File: src/rtl/get_column_1_unit_pkg.sv
// rtl/get_column_1_unit_pkg.sv - shared widths, FSM encoding and Q1.15 constants
// Purpose : constants shared by the column-1 normaliser, its interface and dividers.
// Ports   : none (package).
package get_column_1_unit_pkg;

    localparam int DW    = 16;   // matrix element width
    localparam int AW    = 17;   // amplitude width (DW+1)
    localparam int FRAC  = 15;   // fraction bits of the Q1.15 result
    localparam int QBITS = 16;   // quotient bits produced, one per DIV cycle

    typedef logic [1:0] state_t;

    localparam state_t S_IDLE = 2'd0;
    localparam state_t S_DIV  = 2'd1;
    localparam state_t S_DONE = 2'd2;

    localparam logic [DW-1:0] ONE = 16'h8000;   // 1.0 in Q1.15
    localparam logic [DW-1:0] SAT = 16'hFFFF;   // result when a > amp

endpackage

File: src/rtl/get_column_1_unit_if.sv
// rtl/get_column_1_unit_if.sv - request/result bundle of the column-1 normaliser
// Purpose : groups the amplitude request and the normalised result.
// Ports   : I_amp_valid, I_column_1_amp, I_a11, I_a21 (request, master -> slave);
//           O_q11, O_q21, O_q_valid, O_div_zero, O_busy (result, slave -> master).
interface get_column_1_unit_if;
    import get_column_1_unit_pkg::*;

    logic          I_amp_valid;
    logic [AW-1:0] I_column_1_amp;
    logic [DW-1:0] I_a11;
    logic [DW-1:0] I_a21;
    logic [DW-1:0] O_q11;
    logic [DW-1:0] O_q21;
    logic          O_q_valid;
    logic          O_div_zero;
    logic          O_busy;

    modport slave (
        input  I_amp_valid, I_column_1_amp, I_a11, I_a21,
        output O_q11, O_q21, O_q_valid, O_div_zero, O_busy
    );

    modport master (
        output I_amp_valid, I_column_1_amp, I_a11, I_a21,
        input  O_q11, O_q21, O_q_valid, O_div_zero, O_busy
    );

endinterface

File: src/rtl/get_column_1_unit_serial_divider.sv
// rtl/get_column_1_unit_serial_divider.sv - bit-serial restoring divider, one quotient bit per step
// Purpose : computes floor((i_dividend << SHIFT) / i_divisor) as a QBITS-bit quotient.
// Ports   : clk, rstn            - clock, synchronous active-low reset
//           i_start              - load a new dividend (divisor must be stable from the next cycle)
//           i_step               - perform one restoring iteration
//           i_dividend, i_divisor- operands
//           o_quot               - registered quotient
//           o_quot_next          - quotient including the current step's bit
module serial_divider
    import get_column_1_unit_pkg::*;
#(
    parameter int DW_P    = DW,
    parameter int AW_P    = AW,
    parameter int SHIFT   = FRAC,
    parameter int QBITS_P = QBITS
) (
    input  logic               clk,
    input  logic               rstn,
    input  logic               i_start,
    input  logic               i_step,
    input  logic [DW_P-1:0]    i_dividend,
    input  logic [AW_P-1:0]    i_divisor,
    output logic [QBITS_P-1:0] o_quot,
    output logic [QBITS_P-1:0] o_quot_next
);

    localparam int XW = DW_P + SHIFT;    // full dividend width
    localparam int HW = XW - QBITS_P;    // dividend bits preloaded into the remainder
    localparam int RW = AW_P + 1;        // remainder width

    logic [RW-1:0]      rem_q, rem_d;
    logic [QBITS_P-1:0] low_q, low_d;    // dividend bits still to be brought in, MSB first
    logic [QBITS_P-1:0] quot_q, quot_d;
    logic [XW-1:0]      ext;
    logic [RW:0]        rem_sh;
    logic [RW:0]        diff;
    logic               qbit;

    always_comb begin
        ext    = {i_dividend, {SHIFT{1'b0}}};
        rem_sh = {rem_q, low_q[QBITS_P-1]};
        diff   = rem_sh - {2'b00, i_divisor};
        // The preloaded upper bits are below the divisor whenever a < 2*amp, so only
        // the low QBITS quotient bits can be non-zero; a negative trial means restore.
        qbit        = ~diff[RW];
        o_quot_next = {quot_q[QBITS_P-2:0], qbit};

        rem_d  = rem_q;
        low_d  = low_q;
        quot_d = quot_q;
        if (i_start) begin
            rem_d  = {{(RW-HW){1'b0}}, ext[XW-1:QBITS_P]};
            low_d  = ext[QBITS_P-1:0];
            quot_d = '0;
        end else if (i_step) begin
            rem_d  = qbit ? diff[RW-1:0] : rem_sh[RW-1:0];
            low_d  = {low_q[QBITS_P-2:0], 1'b0};
            quot_d = o_quot_next;
        end
    end

    always_ff @(posedge clk) begin
        if (!rstn) begin
            rem_q  <= '0;
            low_q  <= '0;
            quot_q <= '0;
        end else begin
            rem_q  <= rem_d;
            low_q  <= low_d;
            quot_q <= quot_d;
        end
    end

    assign o_quot = quot_q;

endmodule

File: src/rtl/get_column_1_unit.sv
// rtl/get_column_1_unit.sv - normalises matrix column 1 to unsigned Q1.15 (q = a/|col1|)
// Purpose : FSM, shared iteration counter, operand capture, zero/overflow handling and
//           output registers around two lockstep serial dividers.
// Ports   : I_sys_clk  - system clock
//           I_sys_rstn - synchronous active-low reset
//           bus        - request/result bundle (slave side)
module get_column_1_unit
    import get_column_1_unit_pkg::*;
(
    input  logic                 I_sys_clk,
    input  logic                 I_sys_rstn,
    get_column_1_unit_if.slave   bus
);

    state_t        state_q, state_d;
    logic [3:0]    cnt_q, cnt_d;
    logic [AW-1:0] amp_q, amp_d;
    logic          zero_q, zero_d;
    logic          ovf11_q, ovf11_d;
    logic          ovf21_q, ovf21_d;
    logic [DW-1:0] q11_q, q11_d;
    logic [DW-1:0] q21_q, q21_d;
    logic          dz_q, dz_d;
    logic          qv_q, qv_d;
    logic          start;
    logic          step;
    logic [DW-1:0] quot11, quot11_next;
    logic [DW-1:0] quot21, quot21_next;

    assign start = (state_q == S_IDLE) && bus.I_amp_valid;
    assign step  = (state_q == S_DIV);

    serial_divider u_div11 (
        .clk         (I_sys_clk),
        .rstn        (I_sys_rstn),
        .i_start     (start),
        .i_step      (step),
        .i_dividend  (bus.I_a11),
        .i_divisor   (amp_q),
        .o_quot      (quot11),
        .o_quot_next (quot11_next)
    );

    serial_divider u_div21 (
        .clk         (I_sys_clk),
        .rstn        (I_sys_rstn),
        .i_start     (start),
        .i_step      (step),
        .i_dividend  (bus.I_a21),
        .i_divisor   (amp_q),
        .o_quot      (quot21),
        .o_quot_next (quot21_next)
    );

    always_comb begin
        state_d = state_q;
        cnt_d   = cnt_q;
        amp_d   = amp_q;
        zero_d  = zero_q;
        ovf11_d = ovf11_q;
        ovf21_d = ovf21_q;
        q11_d   = q11_q;
        q21_d   = q21_q;
        dz_d    = dz_q;
        qv_d    = 1'b0;

        case (state_q)
            S_IDLE: begin
                if (bus.I_amp_valid) begin
                    amp_d   = bus.I_column_1_amp;
                    zero_d  = (bus.I_column_1_amp == '0);
                    ovf11_d = ({1'b0, bus.I_a11} > bus.I_column_1_amp);
                    ovf21_d = ({1'b0, bus.I_a21} > bus.I_column_1_amp);
                    cnt_d   = '0;
                    state_d = S_DIV;
                end
            end
            S_DIV: begin
                cnt_d = cnt_q + 4'd1;
                // The last iteration's bit is only in the divider's next-state value,
                // so results are taken from o_quot_next on the same edge.
                if (cnt_q == 4'(QBITS - 1)) begin
                    dz_d    = zero_q;
                    qv_d    = 1'b1;
                    state_d = S_DONE;
                    if (zero_q) begin
                        q11_d = '0;
                        q21_d = '0;
                    end else begin
                        q11_d = ovf11_q ? SAT : quot11_next;
                        q21_d = ovf21_q ? SAT : quot21_next;
                    end
                end
            end
            S_DONE: begin
                state_d = S_IDLE;
            end
            default: begin
                state_d = S_IDLE;
            end
        endcase
    end

    always_ff @(posedge I_sys_clk) begin
        if (!I_sys_rstn) begin
            state_q <= S_IDLE;
            cnt_q   <= '0;
            amp_q   <= '0;
            zero_q  <= 1'b0;
            ovf11_q <= 1'b0;
            ovf21_q <= 1'b0;
            q11_q   <= '0;
            q21_q   <= '0;
            dz_q    <= 1'b0;
            qv_q    <= 1'b0;
        end else begin
            state_q <= state_d;
            cnt_q   <= cnt_d;
            amp_q   <= amp_d;
            zero_q  <= zero_d;
            ovf11_q <= ovf11_d;
            ovf21_q <= ovf21_d;
            q11_q   <= q11_d;
            q21_q   <= q21_d;
            dz_q    <= dz_d;
            qv_q    <= qv_d;
        end
    end

    // Registered quotients are observable only through the output registers.
    logic unused_quot;
    assign unused_quot = ^{quot11, quot21, ONE};

    assign bus.O_q11      = q11_q;
    assign bus.O_q21      = q21_q;
    assign bus.O_q_valid  = qv_q;
    assign bus.O_div_zero = dz_q;
    assign bus.O_busy     = (state_q != S_IDLE);

endmodule

File: src/flat_wrapper.sv
// flat-port wrapper written by rule: the top's interface ports become plain ports
module get_column_1_unit_flat import get_column_1_unit_pkg::*;
  (I_sys_clk, I_sys_rstn, bus_I_amp_valid, bus_I_column_1_amp, bus_I_a11, bus_I_a21, bus_O_q11, bus_O_q21, bus_O_q_valid, bus_O_div_zero, bus_O_busy);
  get_column_1_unit_if bus_i ();
  input  logic I_sys_clk;
  input  logic I_sys_rstn;
  input wire logic [$bits(bus_i.I_amp_valid)-1:0] bus_I_amp_valid;
  input wire logic [$bits(bus_i.I_column_1_amp)-1:0] bus_I_column_1_amp;
  input wire logic [$bits(bus_i.I_a11)-1:0] bus_I_a11;
  input wire logic [$bits(bus_i.I_a21)-1:0] bus_I_a21;
  output wire logic [$bits(bus_i.O_q11)-1:0] bus_O_q11;
  output wire logic [$bits(bus_i.O_q21)-1:0] bus_O_q21;
  output wire logic [$bits(bus_i.O_q_valid)-1:0] bus_O_q_valid;
  output wire logic [$bits(bus_i.O_div_zero)-1:0] bus_O_div_zero;
  output wire logic [$bits(bus_i.O_busy)-1:0] bus_O_busy;
  assign bus_i.I_amp_valid = bus_I_amp_valid;
  assign bus_i.I_column_1_amp = bus_I_column_1_amp;
  assign bus_i.I_a11 = bus_I_a11;
  assign bus_i.I_a21 = bus_I_a21;
  assign bus_O_q11 = bus_i.O_q11;
  assign bus_O_q21 = bus_i.O_q21;
  assign bus_O_q_valid = bus_i.O_q_valid;
  assign bus_O_div_zero = bus_i.O_div_zero;
  assign bus_O_busy = bus_i.O_busy;
  get_column_1_unit u_core (.I_sys_clk(I_sys_clk), .I_sys_rstn(I_sys_rstn), .bus(bus_i));
endmodule
File: config.mk
export PLATFORM = asap7
export DESIGN_NAME = get_column_1_unit_flat
export DESIGN_NICKNAME = d
export VERILOG_FILES = /design/src/rtl/get_column_1_unit_pkg.sv /design/src/rtl/get_column_1_unit_if.sv /design/src/rtl/get_column_1_unit_serial_divider.sv /design/src/rtl/get_column_1_unit.sv /design/src/flat_wrapper.sv
export SDC_FILE = /design/constraint.sdc
export NUM_CORES = 1
export LEC_CHECK = 0
export BUFFER_PORTS_ARGS = -buffer_cell BUFx2_ASAP7_75t_R
export CAP_MARGIN = 20
export CORE_MARGIN = 1.5
export CORE_UTILIZATION = 60
export CORNER = BC
export DETAILED_ROUTE_END_ITERATION = 16
export PLACE_DENSITY = 0.92
export SLEW_MARGIN = 20
export SYNTH_ARGS = -nofsm -noshare
export SYNTH_HDL_FRONTEND = slang
export SYNTH_SLANG_ARGS = --single-unit
File: constraint.sdc
# times in ps, capacitances in fF
create_clock -name I_sys_clk -period 370 [get_ports I_sys_clk]
set_clock_uncertainty 5 [all_clocks]
set_input_delay 18.5 -clock I_sys_clk [delete_from_list [all_inputs] [get_ports I_sys_clk]]
set_output_delay 18.5 -clock I_sys_clk [all_outputs]
set_load 1 [all_outputs]
======== Word-level counts from Yosys, hierarchy flattened ========
Index checks and enable logic that the tools add are counted.
storage, ports and cells
  word-level logic and storage cells ...... 61
  register bits after elaboration ......... 128
  input port bits ......................... 52
  output and inout port bits .............. 35
operators by class
  $lt $le $gt $ge ......................... 2
  equal/unequal tests ..................... 4
  reductions and logical operators ........ 12
  bitwise logic cells ..................... 3
  add/sub/neg operators ................... 3
  multiplexer cells ....................... 19
operator list
  kind                   number
  $mux W16               7
  $mux W15               4
  $sub A19 B17 Y19       2
  $mux W18               2
  $gt A16 B17 Y1         2
  $logic_not A17 Y1      1
  $reduce_and A2 Y1      5
  $pmux W4 S2            1
  $reduce_bool A2 Y1     3
  $add A4 B1 Y4 const B  1
  $eq A4 B4 Y1 const B   1
  $mux W2                2
  $mux W4                1
  $ne A2 B2 Y1 const B   2
  $pmux W2 S2            1
  $not A1 Y1             3
  $eq A2 B1 Y1 const B   1
  $logic_not A2 Y1       1
  $reduce_or A2 Y1       1
  $logic_and A1 B1 Y1    1
  $mux W1                1

======== Logic depth before layout (Yosys ltp) ========
Gate-level depths: netlist of the first run.
  word-level depth ........................ 4
  mapped depth ............................ 12
  mapped depth without buffers ............ 11

======== Cells and area by module ========
A second synthesis of the first run with hierarchy kept.
second synthesis, totals
  cells, all modules ...................... 1105
  area total of the unflattened synthesis .. 132.270 um^2
modules (own cells, without submodules)
  module             cells an instance  area an instance (um^2)  times used  seq. area each (um^2)
  serial_divider     343                40.460                   2           10.206
  get_column_1_unit  419                51.351                   1           17.496

======== Least setup slack after synthesis of the first run ========
OpenSTA, ideal clock, no wires.
  path kind ............................... reg2reg
  from .................................... register u_core.amp_q[1]
  to ...................................... register u_core.u_div21.rem_q[12]
  setup time .............................. 15.1 ps
  arrival ................................. 279.8 ps
  slack ................................... 70.1 ps
  cell stages (with the launch flop) ...... 12
  path through ............................ DFFHQNx1 INVx1 FAx1 MAJx2 OA211x2 OAI22x1 AND5x1 AO211x2 BUFx6f AND3x1 XNOR2x1 AO22x2
between the ends
  longest elaborated chain between the ends .. 4
RTL lines
  element                 RTL line                                text
  from (decl)             get_column_1_unit.sv:17                 logic [AW-1:0] amp_q, amp_d;
  from (signal assigned)  get_column_1_unit.sv:119                amp_q <= amp_d;
  $sub A19 B17 Y19        get_column_1_unit_serial_divider.sv:42  diff = rem_sh - {2'b00, i_divisor};
  $mux W18                get_column_1_unit_serial_divider.sv:56  rem_d = qbit ? diff[RW-1:0] : rem_sh[RW-1:0];
  $mux W15                get_column_1_unit_serial_divider.sv:55  end else if (i_step) begin
  $mux W15                get_column_1_unit_serial_divider.sv:51  if (i_start) begin
  to (signal assigned)    get_column_1_unit_serial_divider.sv:68  rem_q <= rem_d;
  to (decl)               get_column_1_unit_serial_divider.sv:31  logic [RW-1:0] rem_q, rem_d;
Every way passes these cells. The select of a mux whose other input is x is not followed.
A chain may end at the register's enable or synchronous reset.

======== Final worst setup path of the first run ========
  from .................................... register u_core.amp_q[1]
  to ...................................... register u_core.u_div11.rem_q[15]
between the ends
  longest elaborated chain between the ends .. 2
RTL lines
  element               RTL line
  $sub A19 B17 Y19      get_column_1_unit_serial_divider.sv:42
  $mux W18              get_column_1_unit_serial_divider.sv:56
  to (signal assigned)  get_column_1_unit_serial_divider.sv:68
  to (decl)             get_column_1_unit_serial_divider.sv:31
Every way passes these cells.

==> results of run 1 <==
-- placed cells by master, fill, tap and decap left out, types with 16 or more instances in the layout --
cell type and count:
DFFHQNx1 128, XOR2x2 17, XNOR2x2 55, OA211x2 100, MAJx2 24, AO21x1 103
AND3x1 49, BUFx10 16, BUFx2 168, XNOR2x1 16, INVx1 132, AND2x2 69
OA21x2 37, AO32x1 18, NAND2x1 117
-- sequential cells by signal, summed over array words and instances, names as in the netlist, 2 cells and up --
signal / flops
u_core.u_div21.rem_q: 18
u_core.bus.O_q21: 16
u_core.u_div11.o_quot: 15
u_core.state_q: 2
u_core.amp_q: 17
u_core.bus.O_q11: 16
u_core.u_div11.rem_q: 18
u_core.cnt_q: 4
u_core.u_div21.o_quot: 15
-- per-stage QoR --
stage | instances | area [µm²] | worst slack (ps)
4_1_cts | 1360 | 153 | 41.0
2_1_floorplan | 1108 | 137 | 70.1
3_5_place_dp | 1247 | 141 | 39.7
6_report | 1360 | 153 | 40.1
5_1_grt | 1360 | 153 | 34.4
3_3_place_gp | 1247 | 141 | 43.2
-- layer usage --
metal | GRT usage (%) | up-vias
M6 | 0 | 0
M5 | 2.41 | 0
M7 | 0 | -
M1 | - | 4091
M2 | 25.2 | 5845
M3 | 25.4 | 909
M4 | 2.69 | 113
-- logic make-up after synthesis --
| family | count (synthesis) |
|---|---|
| adder cells (fa/ha/maj) | 26 |
| AND/OR/NAND/NOR | 312 |
| flip-flops | 128 |
| AO/OA/AOI/OAI | 351 |
| buffers and inverters | 203 |
| XOR/XNOR | 88 |
-- power groups by stage --
stage          combinational (mW)  sequential [mW]  clock (mW)
2_1_floorplan               0.934            0.641           0
3_3_place_gp                0.967            0.661           0
3_5_place_dp                0.980            0.662           0
4_1_cts                      1.00            0.647       0.574
5_1_grt                      1.05            0.650       0.591
6_report                     1.02            0.647       0.575
-- worst reg2reg max path, stage delays in order, from the launching register on --
cell and delay [ps]:
DFFHQNx1 44, INVx1 27, FAx1 30, MAJx2 27
OA211x2 28, OAI22x1 16, AND5x1 32, AO211x2 40
OA31x2 30, XNOR2x2 24, OA211x2 22
-- worst max-delay path by stage --
stage                     from                        to  slack (ps)  cells after the start
3_5_place_dp   u_core.amp_q[1]  u_core.u_div11.rem_q[15]          40                     10
3_3_place_gp   u_core.amp_q[1]  u_core.u_div11.rem_q[15]          43                     10
4_1_cts        u_core.amp_q[1]  u_core.u_div11.rem_q[15]          41                     10
6_report       u_core.amp_q[1]  u_core.u_div11.rem_q[15]          40                     10
5_1_grt        u_core.amp_q[1]  u_core.u_div11.rem_q[15]          34                     10
2_1_floorplan  u_core.amp_q[1]  u_core.u_div21.rem_q[12]          70                     11
-- cell type report --
| cell class | count | area share [%] |
|---|---|---|
| clock inverters | 12 | 0.946 |
| inverters | 133 | 3.82 |
| repair buffers | 180 | 8.72 |
| flip-flops and latches | 128 | 24.5 |
| multi-input cells | 777 | 57.4 |
| well taps | 110 | 2.10 |
| clock buffers | 20 | 2.56 |
==> out/qor.yml, run 1 <==
drt_iter0_markers: 285
synth-simple-area-share_pct: 21.3
max_slew_margin_pct: 45.1
syn_area_per_cell_um2: 0.123
routabilityCongestion: 0.584
hold_viol_final: 0
r2r-end: "u_core.u_div11.rem_q[15]"
drv_slew: 0
r2r_start: "u_core.amp_q[1]"
period_share_pct: 89.2
coreArea_um2: 224
path_common_cell: "OA211x2"
synth-xor-area-share_pct: 10.5
syn-num-nets: 1162
fin_setup_tns_ps: 0
synth_top_area_share_pct: 27.3
tritoncts: "done"
antenna_cells: 0
drc: 0
overflow: 0
clk_path_buf_depth: 2
m3_length_um: 1650
hp-class: "primary input to register"
fmax_mhz: 3030
arrival_ps: 384
synth_seq_cells: 128
cpPeakStageDelay_ps: 44
cp_max_fo: 17
num_rows: 55
topRoutingLayerUsed: "M5"
worstMarginPinSlew_ps: 176
crit_required_ps: 424
num_vias: 11000
area_growth_pct: 11.7
cts-root-buf: "BUFx4"
clk_pin_slew_ps: 13
die_height_um: 18.1
startpoint_type: "register"
crit_buf_inv: 1
setup_violations: 0
worstSetupPathType: "register to register"
cts_buffers: 17
min_from: "bus_I_a21[14]"
swShare_pct: 36.0
yosysWarnings: 1
hold_path_depth: 5
clkPwrFrac_pct: 25.7
wl_per_cell_um: 2.32
synth_ff_type: "DFFHQNx1"
async_flop_share_pct: 0
rsz0062_at_grt: "no"
port_buffers: 86
cts_sinks: 128
seqPwrFrac_pct: 28.9
synth_compound_area_share_pct: 29.7
netlist_top_cells_count: "132 x INVx1, 128 x DFFHQNx1, 118 x NAND2x1, 103 x AO21x1, 100 x OA211x2"
ys_seq_area_share_pct: 27.3
num_io_pins: 87
crit_slowest_cell: "DFFHQNx1"
grt_pass1_vias: 10000
synth_comb_area_leader: "compound AO/OA/AOI/OAI gates"
pwr_density_cell_nw_per_um2: 14700
path_delay_family: "compound AO/OA/AOI/OAI gates"
postCtsResizedCells: 0
register_area_um2: 37.3
multi_input_area_um2: 87.6
start_util_pct: 61.0
grt_pass1_wl_um: 4930
p_leak_nw: 103
synthAdderAreaFrac_pct: 2.60
syn_inst: 1108
first_pass_iters: 7
crit_chain: "INVx1, FAx1, MAJx2, OA211x2, OAI22x1, AND5x1, AO211x2, OA31x2, XNOR2x2, OA211x2"
antenna_left: 0
htree_levels: 4
post_cts.repair.setup_buffers: 0
reg2reg_slack_ps: 40
hold_buffers: 81
die_w_um: 18.1
grt_max_degree: 70
routed_wl_um: 3150
yosysMostFrequentCell: "INVx1"
fillers: 985
wl_m2_um: 1050
status: "finished, final reports clean"
hold_ws_ps: 2.43
track_usage_pct: 11.5
ir_drop_mv: 6.58
power_frac_comb_pct: 45.5
utilization_pct: 68.2
dieArea_um2: 327
drive_gt1_share_pct: 44.8
cp-end-kind: "register"
ff2ff_path_depth: 10
wl_m4_um: 373
synth_top_cell_by_area: "DFFHQNx1"
whs_endpoint: "u_core.u_div21.rem_q[13]"
clk_latency_ps: 64
via_per_inst: 8.06
p_switching_mw: 0.807
maxCapViolCount: 0
final_net_count: 1291
place_hpwl_um: 2210
p_int_mw: 1.43
syn_area_um2: 137
yosys-top-cells-area: "DFFHQNx1 27%, OA211x2 8.5%, NAND2x1 7.6%, AO21x1 6.6%, XNOR2x2 6.5%"
fin_crit_ps: 330
synth.distinct_cells: 44
total_power_mw: 2.24
No activity file was read; power rests on OpenSTA's default activity.
==> inputs of run 2 (changes only) <==
==> constraint.sdc (replaced) <==
# times in ps, capacitances in fF
create_clock -name I_sys_clk -period 370 [get_ports I_sys_clk]
set_clock_uncertainty 5 [all_clocks]
set_input_delay 74 -clock I_sys_clk [delete_from_list [all_inputs] [get_ports I_sys_clk]]
set_output_delay 74 -clock I_sys_clk [all_outputs]
set_load 1 [all_outputs]
==> run 2 against run 1 <==
Compared with the run above: hold slack better by 30 ps; sequential power hardly changed; clock power is 13% higher; critical path depth is 1 higher; global-route usage is 0.41 points lower; total power is 2.1% higher; wire length is 3.8% lower; final area is 2.8% lower; non-clock buffer count is 80 lower; largest power group unchanged; sequential share of layout area is 0.71 points higher; utilization is 1.9 points lower.
==> out/qor.yml, run 2 (same netlist as run 1, synthesis figures left out) <==
total_power_mw: 2.29  # +2.1%
post_cts.repair.setup_buffers: 0  # unchanged
area_growth_pct: 8.59
reg_top3: "u_core.u_div11.rem_q: 18 flops, u_core.u_div21.rem_q: 18 flops, u_core.amp_q: 17 flops"
grt_pass1_vias: 9599  # -4.3%
setup_ws_ps: 37.4  # -2.70 ps
cp_max_fo: 14  # -3
status: "finished, final reports clean"
fin_cells: 1280  # -5.9%
dp_slack_ps: 36.1  # -3.53 ps
ir_drop_mv: 5.47  # -17%
tritoncts: "done"
coreArea_um2: 224  # unchanged
utilization_pct: 66.3  # -1.9 points
period_share_pct: 89.9  # +0.73 points
final_net_count: 1211  # -6.2%
seqPwrFrac_pct: 28.3  # -0.6 points
fin_crit_ps: 333  # +2.70 ps
clk_path_buf_depth: 2  # unchanged
num_rows: 55  # unchanged
via_per_inst: 8.21  # +1.9%
fin_setup_tns_ps: 0  # unchanged
start_util_pct: 61.0  # unchanged
routabilityCongestion: 0.583  # about the same
grt_max_degree: 94  # +34%
cts_buffers: 17  # unchanged
track_usage_pct: 11.1  # -0.41 points
drive_gt1_share_pct: 41.0  # -3.8 points
pwr_density_cell_nw_per_um2: 15400  # +5.1%
hp-class: "primary input to register"
antenna_left: 0  # unchanged
drt_iter0_markers: 287  # +0.70%
cp-end-kind: "register"
power_frac_comb_pct: 43.4  # -2.1 points
final_common_cell: "INVx1"
hold_viol_final: 0  # unchanged
die_height_um: 18.1  # unchanged
postCtsResizedCells: 0  # unchanged
dpl.cell_count: 1248  # +0.080%
first_pass_iters: 6  # -1
p_leak_nw: 101  # -2.2%
stdcell_area_um2: 148  # -2.8%
routed_wl_um: 3030  # -3.8%
final_cell_mix: "132 x INVx1, 128 x DFFHQNx1, 117 x NAND2x1"
dieArea_um2: 327  # unchanged
htree_levels: 4  # unchanged
setup_violations: 0  # unchanged
swShare_pct: 36.1  # +0.11 points
drv_slew: 0  # unchanged
hold_buffers: 0  # -100%
place_hpwl_um: 2160  # -2.5%
startpoint_type: "register"
rsz0062_at_grt: "no"
hold_ws_ps: 32.8  # +30.3 ps
clkPwrFrac_pct: 28.4  # +2.7 points
num_io_pins: 87  # unchanged
clk_pin_slew_ps: 13  # about the same
max_slew_margin_pct: 48.6  # +3.5 points
p_switching_mw: 0.826  # +2.4%
p_int_mw: 1.46  # +1.9%
worstSetupPathType: "register to register"
cts-root-buf: "BUFx4"
cts_sinks: 128  # unchanged
wl_per_cell_um: 2.37  # +2.2%
grt_pass1_wl_um: 4770  # -3.2%
clk_latency_ps: 64  # about the same
antenna_cells: 0  # unchanged
crit_required_ps: 419  # -5 ps
drc: 0  # unchanged
die_w_um: 18.1  # unchanged
place_area_um2: 142  # +0.19%
overflow: 0  # unchanged
arrival_ps: 381  # -2 ps
fmax_mhz: 3010  # -0.81%
maxCapViolCount: 0  # unchanged
worstMarginPinSlew_ps: 165  # -11.1 ps
port_buffers: 86  # unchanged
num_vias: 10500  # -4.1%
## run 2: cell types whose count changed in the layout (fill, tap and decap cells not counted), moves of 2 or more
cell and delta:
BUFx12 -2, BUFx2 -82, BUFx24 +2, BUFx3 -2, BUFx6f +3, CKINVDCx5p33 +3
INVx3 -3, INVx5 -3, INVx8 +4
## run 2: final cells by class
| class | instances | area, µm² |
|---|---|---|
| Tap cell | 110 | 3.21 |
| Clock buffer | 20 | 4.36 |
| Timing Repair Buffer | 100 | 7.67 |
| Sequential cell | 128 | 37.3 |
| Multi-Input combinational cell | 777 | 87.6 |
| Fill cell | 1015 | 75.4 |
| Clock inverter | 12 | 2.35 |
| Inverter | 133 | 5.83 |
## run 2: power groups by stage
stage / registers, mW / clock network [mW] / logic, mW
after floorplan: 0.641 / 0 / 0.934
after global placement: 0.661 / 0 / 0.962
after detailed placement: 0.662 / 0 / 0.974
after CTS: 0.647 / 0.648 / 0.981
after global routing: 0.650 / 0.666 / 1.02
final: 0.647 / 0.649 / 0.993
## run 2: layer usage
metal | global-route usage, % | wire length (µm) | vias to the layer above
M7 | 0 | 0 | -
M6 | 0 | 0 | 2
M5 | 2.49 | 83 | 2
M4 | 2.89 | 411 | 96
M3 | 23.4 | 1530 | 886
M2 | 25.2 | 1010 | 5601
M1 | - | - | 3926
## run 2: critical path, cell delays in order (launching register included)
cell and delay, ps:
DFFHQNx1 44, INVx1 27, FAx1 30, MAJx2 27, OA211x2 28, OAI22x1 15, AND5x1 32, AO211x2 36
BUFx6f 24, AND2x2 18, XNOR2x1 15, AO22x2 17
## run 2: final timing paths
| kind | start | to | slack, ps | depth (start not counted) |
|---|---|---|---|---|
| min reg2reg | u_core.u_div11.low_q[15] | u_core.u_div11.rem_q[0] | 45 | 2 |
| max | u_core.amp_q[1] | u_core.u_div11.rem_q[6] | 37 | 11 |
| min | bus_I_column_1_amp[13] | u_core.amp_q[13] | 33 | 2 |
| max reg2reg | u_core.amp_q[1] | u_core.u_div11.rem_q[6] | 37 | 11 |
==> inputs of run 3 (changes only) <==
--- a/config.mk
+++ b/config.mk
@@ -11,6 +11,7 @@
 export CORE_UTILIZATION = 60
 export CORNER = BC
 export DETAILED_ROUTE_END_ITERATION = 16
+export MAX_ROUTING_LAYER = M5
 export PLACE_DENSITY = 0.92
 export SLEW_MARGIN = 20
 export SYNTH_ARGS = -nofsm -noshare
==> run 3 against run 2 <==
Compared with the run above: total power shrank 1.6%; non-clock buffer count is the same; hold slack worse by 0.13 ps; die area is the same; sequential cell count unchanged; critical path depth is 1 lower; sequential power about the same; global-route usage rose by 3.5 points; largest power group unchanged.
==> out/qor.yml, run 3 (same netlist as run 1, synthesis figures left out) <==
wl_m4_um: 384  # -6.6%
final_common_cell: "INVx1"
register_area_um2: 37.3  # unchanged
antenna_cells: 0  # unchanged
place_area_um2: 142  # unchanged
clk_path_buf_depth: 2  # unchanged
final_cell_mix: "132 x INVx1, 128 x DFFHQNx1, 117 x NAND2x1"
rsz0062_at_grt: "no"
place_hpwl_um: 2170  # +0.63%
stdcell_area_um2: 149  # +0.23%
grt_pass1_vias: 9609  # +0.10%
die_height_um: 18.1  # unchanged
antenna_left: 0  # unchanged
hold_buffers: 0  # unchanged
cpPeakStageDelay_ps: 44  # about the same
ir_drop_mv: 6.35  # +16%
path_delay_family: "compound AO/OA/AOI/OAI gates"
clk_latency_ps: 64  # about the same
setup_violations: 0  # unchanged
postCtsResizedCells: 0  # unchanged
drive_gt1_share_pct: 41.0  # unchanged
crit_cells: 10  # -1
ff2ff_path_depth: 10  # -1
drv_slew: 0  # unchanged
cp_max_fo: 17  # +3
max_slew_margin_pct: 48.0  # -0.58 points
crit_buf_inv: 1  # -1
grt_max_degree: 94  # unchanged
crit_required_ps: 425  # +6 ps
final_net_count: 1211  # unchanged
hold_viol_final: 0  # unchanged
period_share_pct: 90.8  # +0.96 points
start_util_pct: 61.0  # unchanged
cts_sinks: 128  # unchanged
drt_iter0_markers: 286  # -0.35%
htree_levels: 4  # unchanged
worstSetupPathType: "register to register"
port_buffers: 86  # unchanged
crit_path_start: "u_core.amp_q[1]"
via_per_inst: 8.18  # -0.40%
status: "finished, final reports clean"
drc: 0  # unchanged
num_io_pins: 87  # unchanged
fin_setup_tns_ps: 0  # unchanged
pwr_density_cell_nw_per_um2: 15100  # -1.8%
overflow: 0  # unchanged
r2r_start: "u_core.amp_q[1]"
num_rows: 55  # unchanged
routed_wl_um: 3070  # +1.3%
startpoint_type: "register"
arrival_ps: 391  # +10 ps
fin_crit_ps: 336  # +3.56 ps
path_common_cell: "OA211x2"
wl_m2_um: 1030  # +1.8%
area_growth_pct: 8.84
m3_length_um: 1550  # +1.4%
track_usage_pct: 14.7  # +3.5 points
cp-end-kind: "register"
coreArea_um2: 224  # unchanged
setup.worst_path.end: "u_core.u_div21.rem_q[15]"
r2r-end: "u_core.u_div21.rem_q[15]"
fillers: 1041  # +2.6%
maxCapViolCount: 0  # unchanged
cts_buffers: 17  # unchanged
clk_pin_slew_ps: 14  # about the same
setup_ws_ps: 33.9  # -3.56 ps
multi_input_area_um2: 87.6  # unchanged
cts-root-buf: "BUFx4"
crit_chain: "INVx1, FAx1, MAJx2, OA211x2, OAI22x1, AND5x1, AO211x2, OA31x2, XNOR2x2, OA211x2"
p_leak_nw: 101  # -0.49%
wl_per_cell_um: 2.40  # +1.3%
tritoncts: "done"
routabilityCongestion: 0.658  # +13%
die_w_um: 18.1  # unchanged
post_cts.repair.setup_buffers: 0  # unchanged
worstMarginPinSlew_ps: 166  # +1.84 ps
first_pass_iters: 4  # -2
crit_slowest_cell: "DFFHQNx1"
reg_top3: "u_core.u_div11.rem_q: 18 flops, u_core.u_div21.rem_q: 18 flops, u_core.amp_q: 17 flops"
hold_ws_ps: 32.6  # -0.132 ps
fmax_mhz: 2970  # -1.1%
reg2reg_slack_ps: 34  # -4 ps
dp_slack_ps: 34.9  # -1.18 ps
num_vias: 10500  # -0.40%
hp-class: "primary input to register"
total_power_mw: 2.25  # -1.6%
grt_pass1_wl_um: 4810  # +0.73%
dieArea_um2: 327  # unchanged
==> run 3: changes by cell type in the layout (fill, tap and decap cells not counted) <==
cell          delta
INVx3            +2
INVx8            -3
CKINVDCx5p33     +3
BUFx24           -1
INVx5            -1
CKINVDCx8        +1
BUFx4f           -1
==> run 3: area by class of cell <==
type / count / area share [%]
clock buffers: 18 / 2.56
flip-flops and latches: 128 / 25.1
clock inverters: 14 / 2.18
well taps: 110 / 2.16
inverters: 133 / 3.92
repair buffers: 100 / 5.16
multi-input cells: 777 / 58.9
==> run 3: report_power, final <==
group | total, mW | switching, mW | internal (mW) | leakage [nW]
registers | 0.646 | 0.0644 | 0.582 | 20.9
clock network | 0.610 | 0.285 | 0.325 | 5.00
logic | 0.995 | 0.481 | 0.514 | 74.8
total | 2.25 | 0.830 | 1.42 | 101
==> run 3: worst min-delay path by stage <==
stage | startpoint | endpoint | depth (start not counted)
global placement | u_core.bus.O_q21[10] | u_core.bus.O_q21[10] | 2
floorplan | u_core.u_div11.low_q[15] | u_core.u_div11.rem_q[0] | 2
global route | bus_I_column_1_amp[13] | u_core.amp_q[13] | 2
detailed placement | u_core.bus.O_q11[13] | u_core.bus.O_q11[13] | 2
CTS | bus_I_column_1_amp[13] | u_core.amp_q[13] | 2
finish | bus_I_column_1_amp[13] | u_core.amp_q[13] | 2
==> run 3: worst register-to-register path, delay by kind of cell (launching register included) <==
family | cells | stage delay (ps)
buffers and inverters | 1 | 27
AO/OA/AOI/OAI | 5 | 141
flip-flops | 1 | 44
XOR/XNOR | 1 | 24
AND/OR/NAND/NOR | 1 | 33
adder cells (fa/ha/maj) | 2 | 57
==> run 3: per-layer routing <==
layer | vias to the layer above | part of all wire, % | global-route usage (%)
M1 | 3930 | - | -
M6 | 0 | 0 | -
M3 | 841 | 50 | 23.6
M7 | - | 0 | -
M5 | 0 | 3.6 | 2.93
M4 | 115 | 12 | 2.95
M2 | 5585 | 33 | 25.1
==> run 3: per-stage QoR <==
step	cells	util [%]
2_1_floorplan	1108	-
3_3_place_gp	1248	63.3
3_5_place_dp	1248	63.3
4_1_cts	1280	66.4
5_1_grt	1280	66.4
6_report	1280	66.4
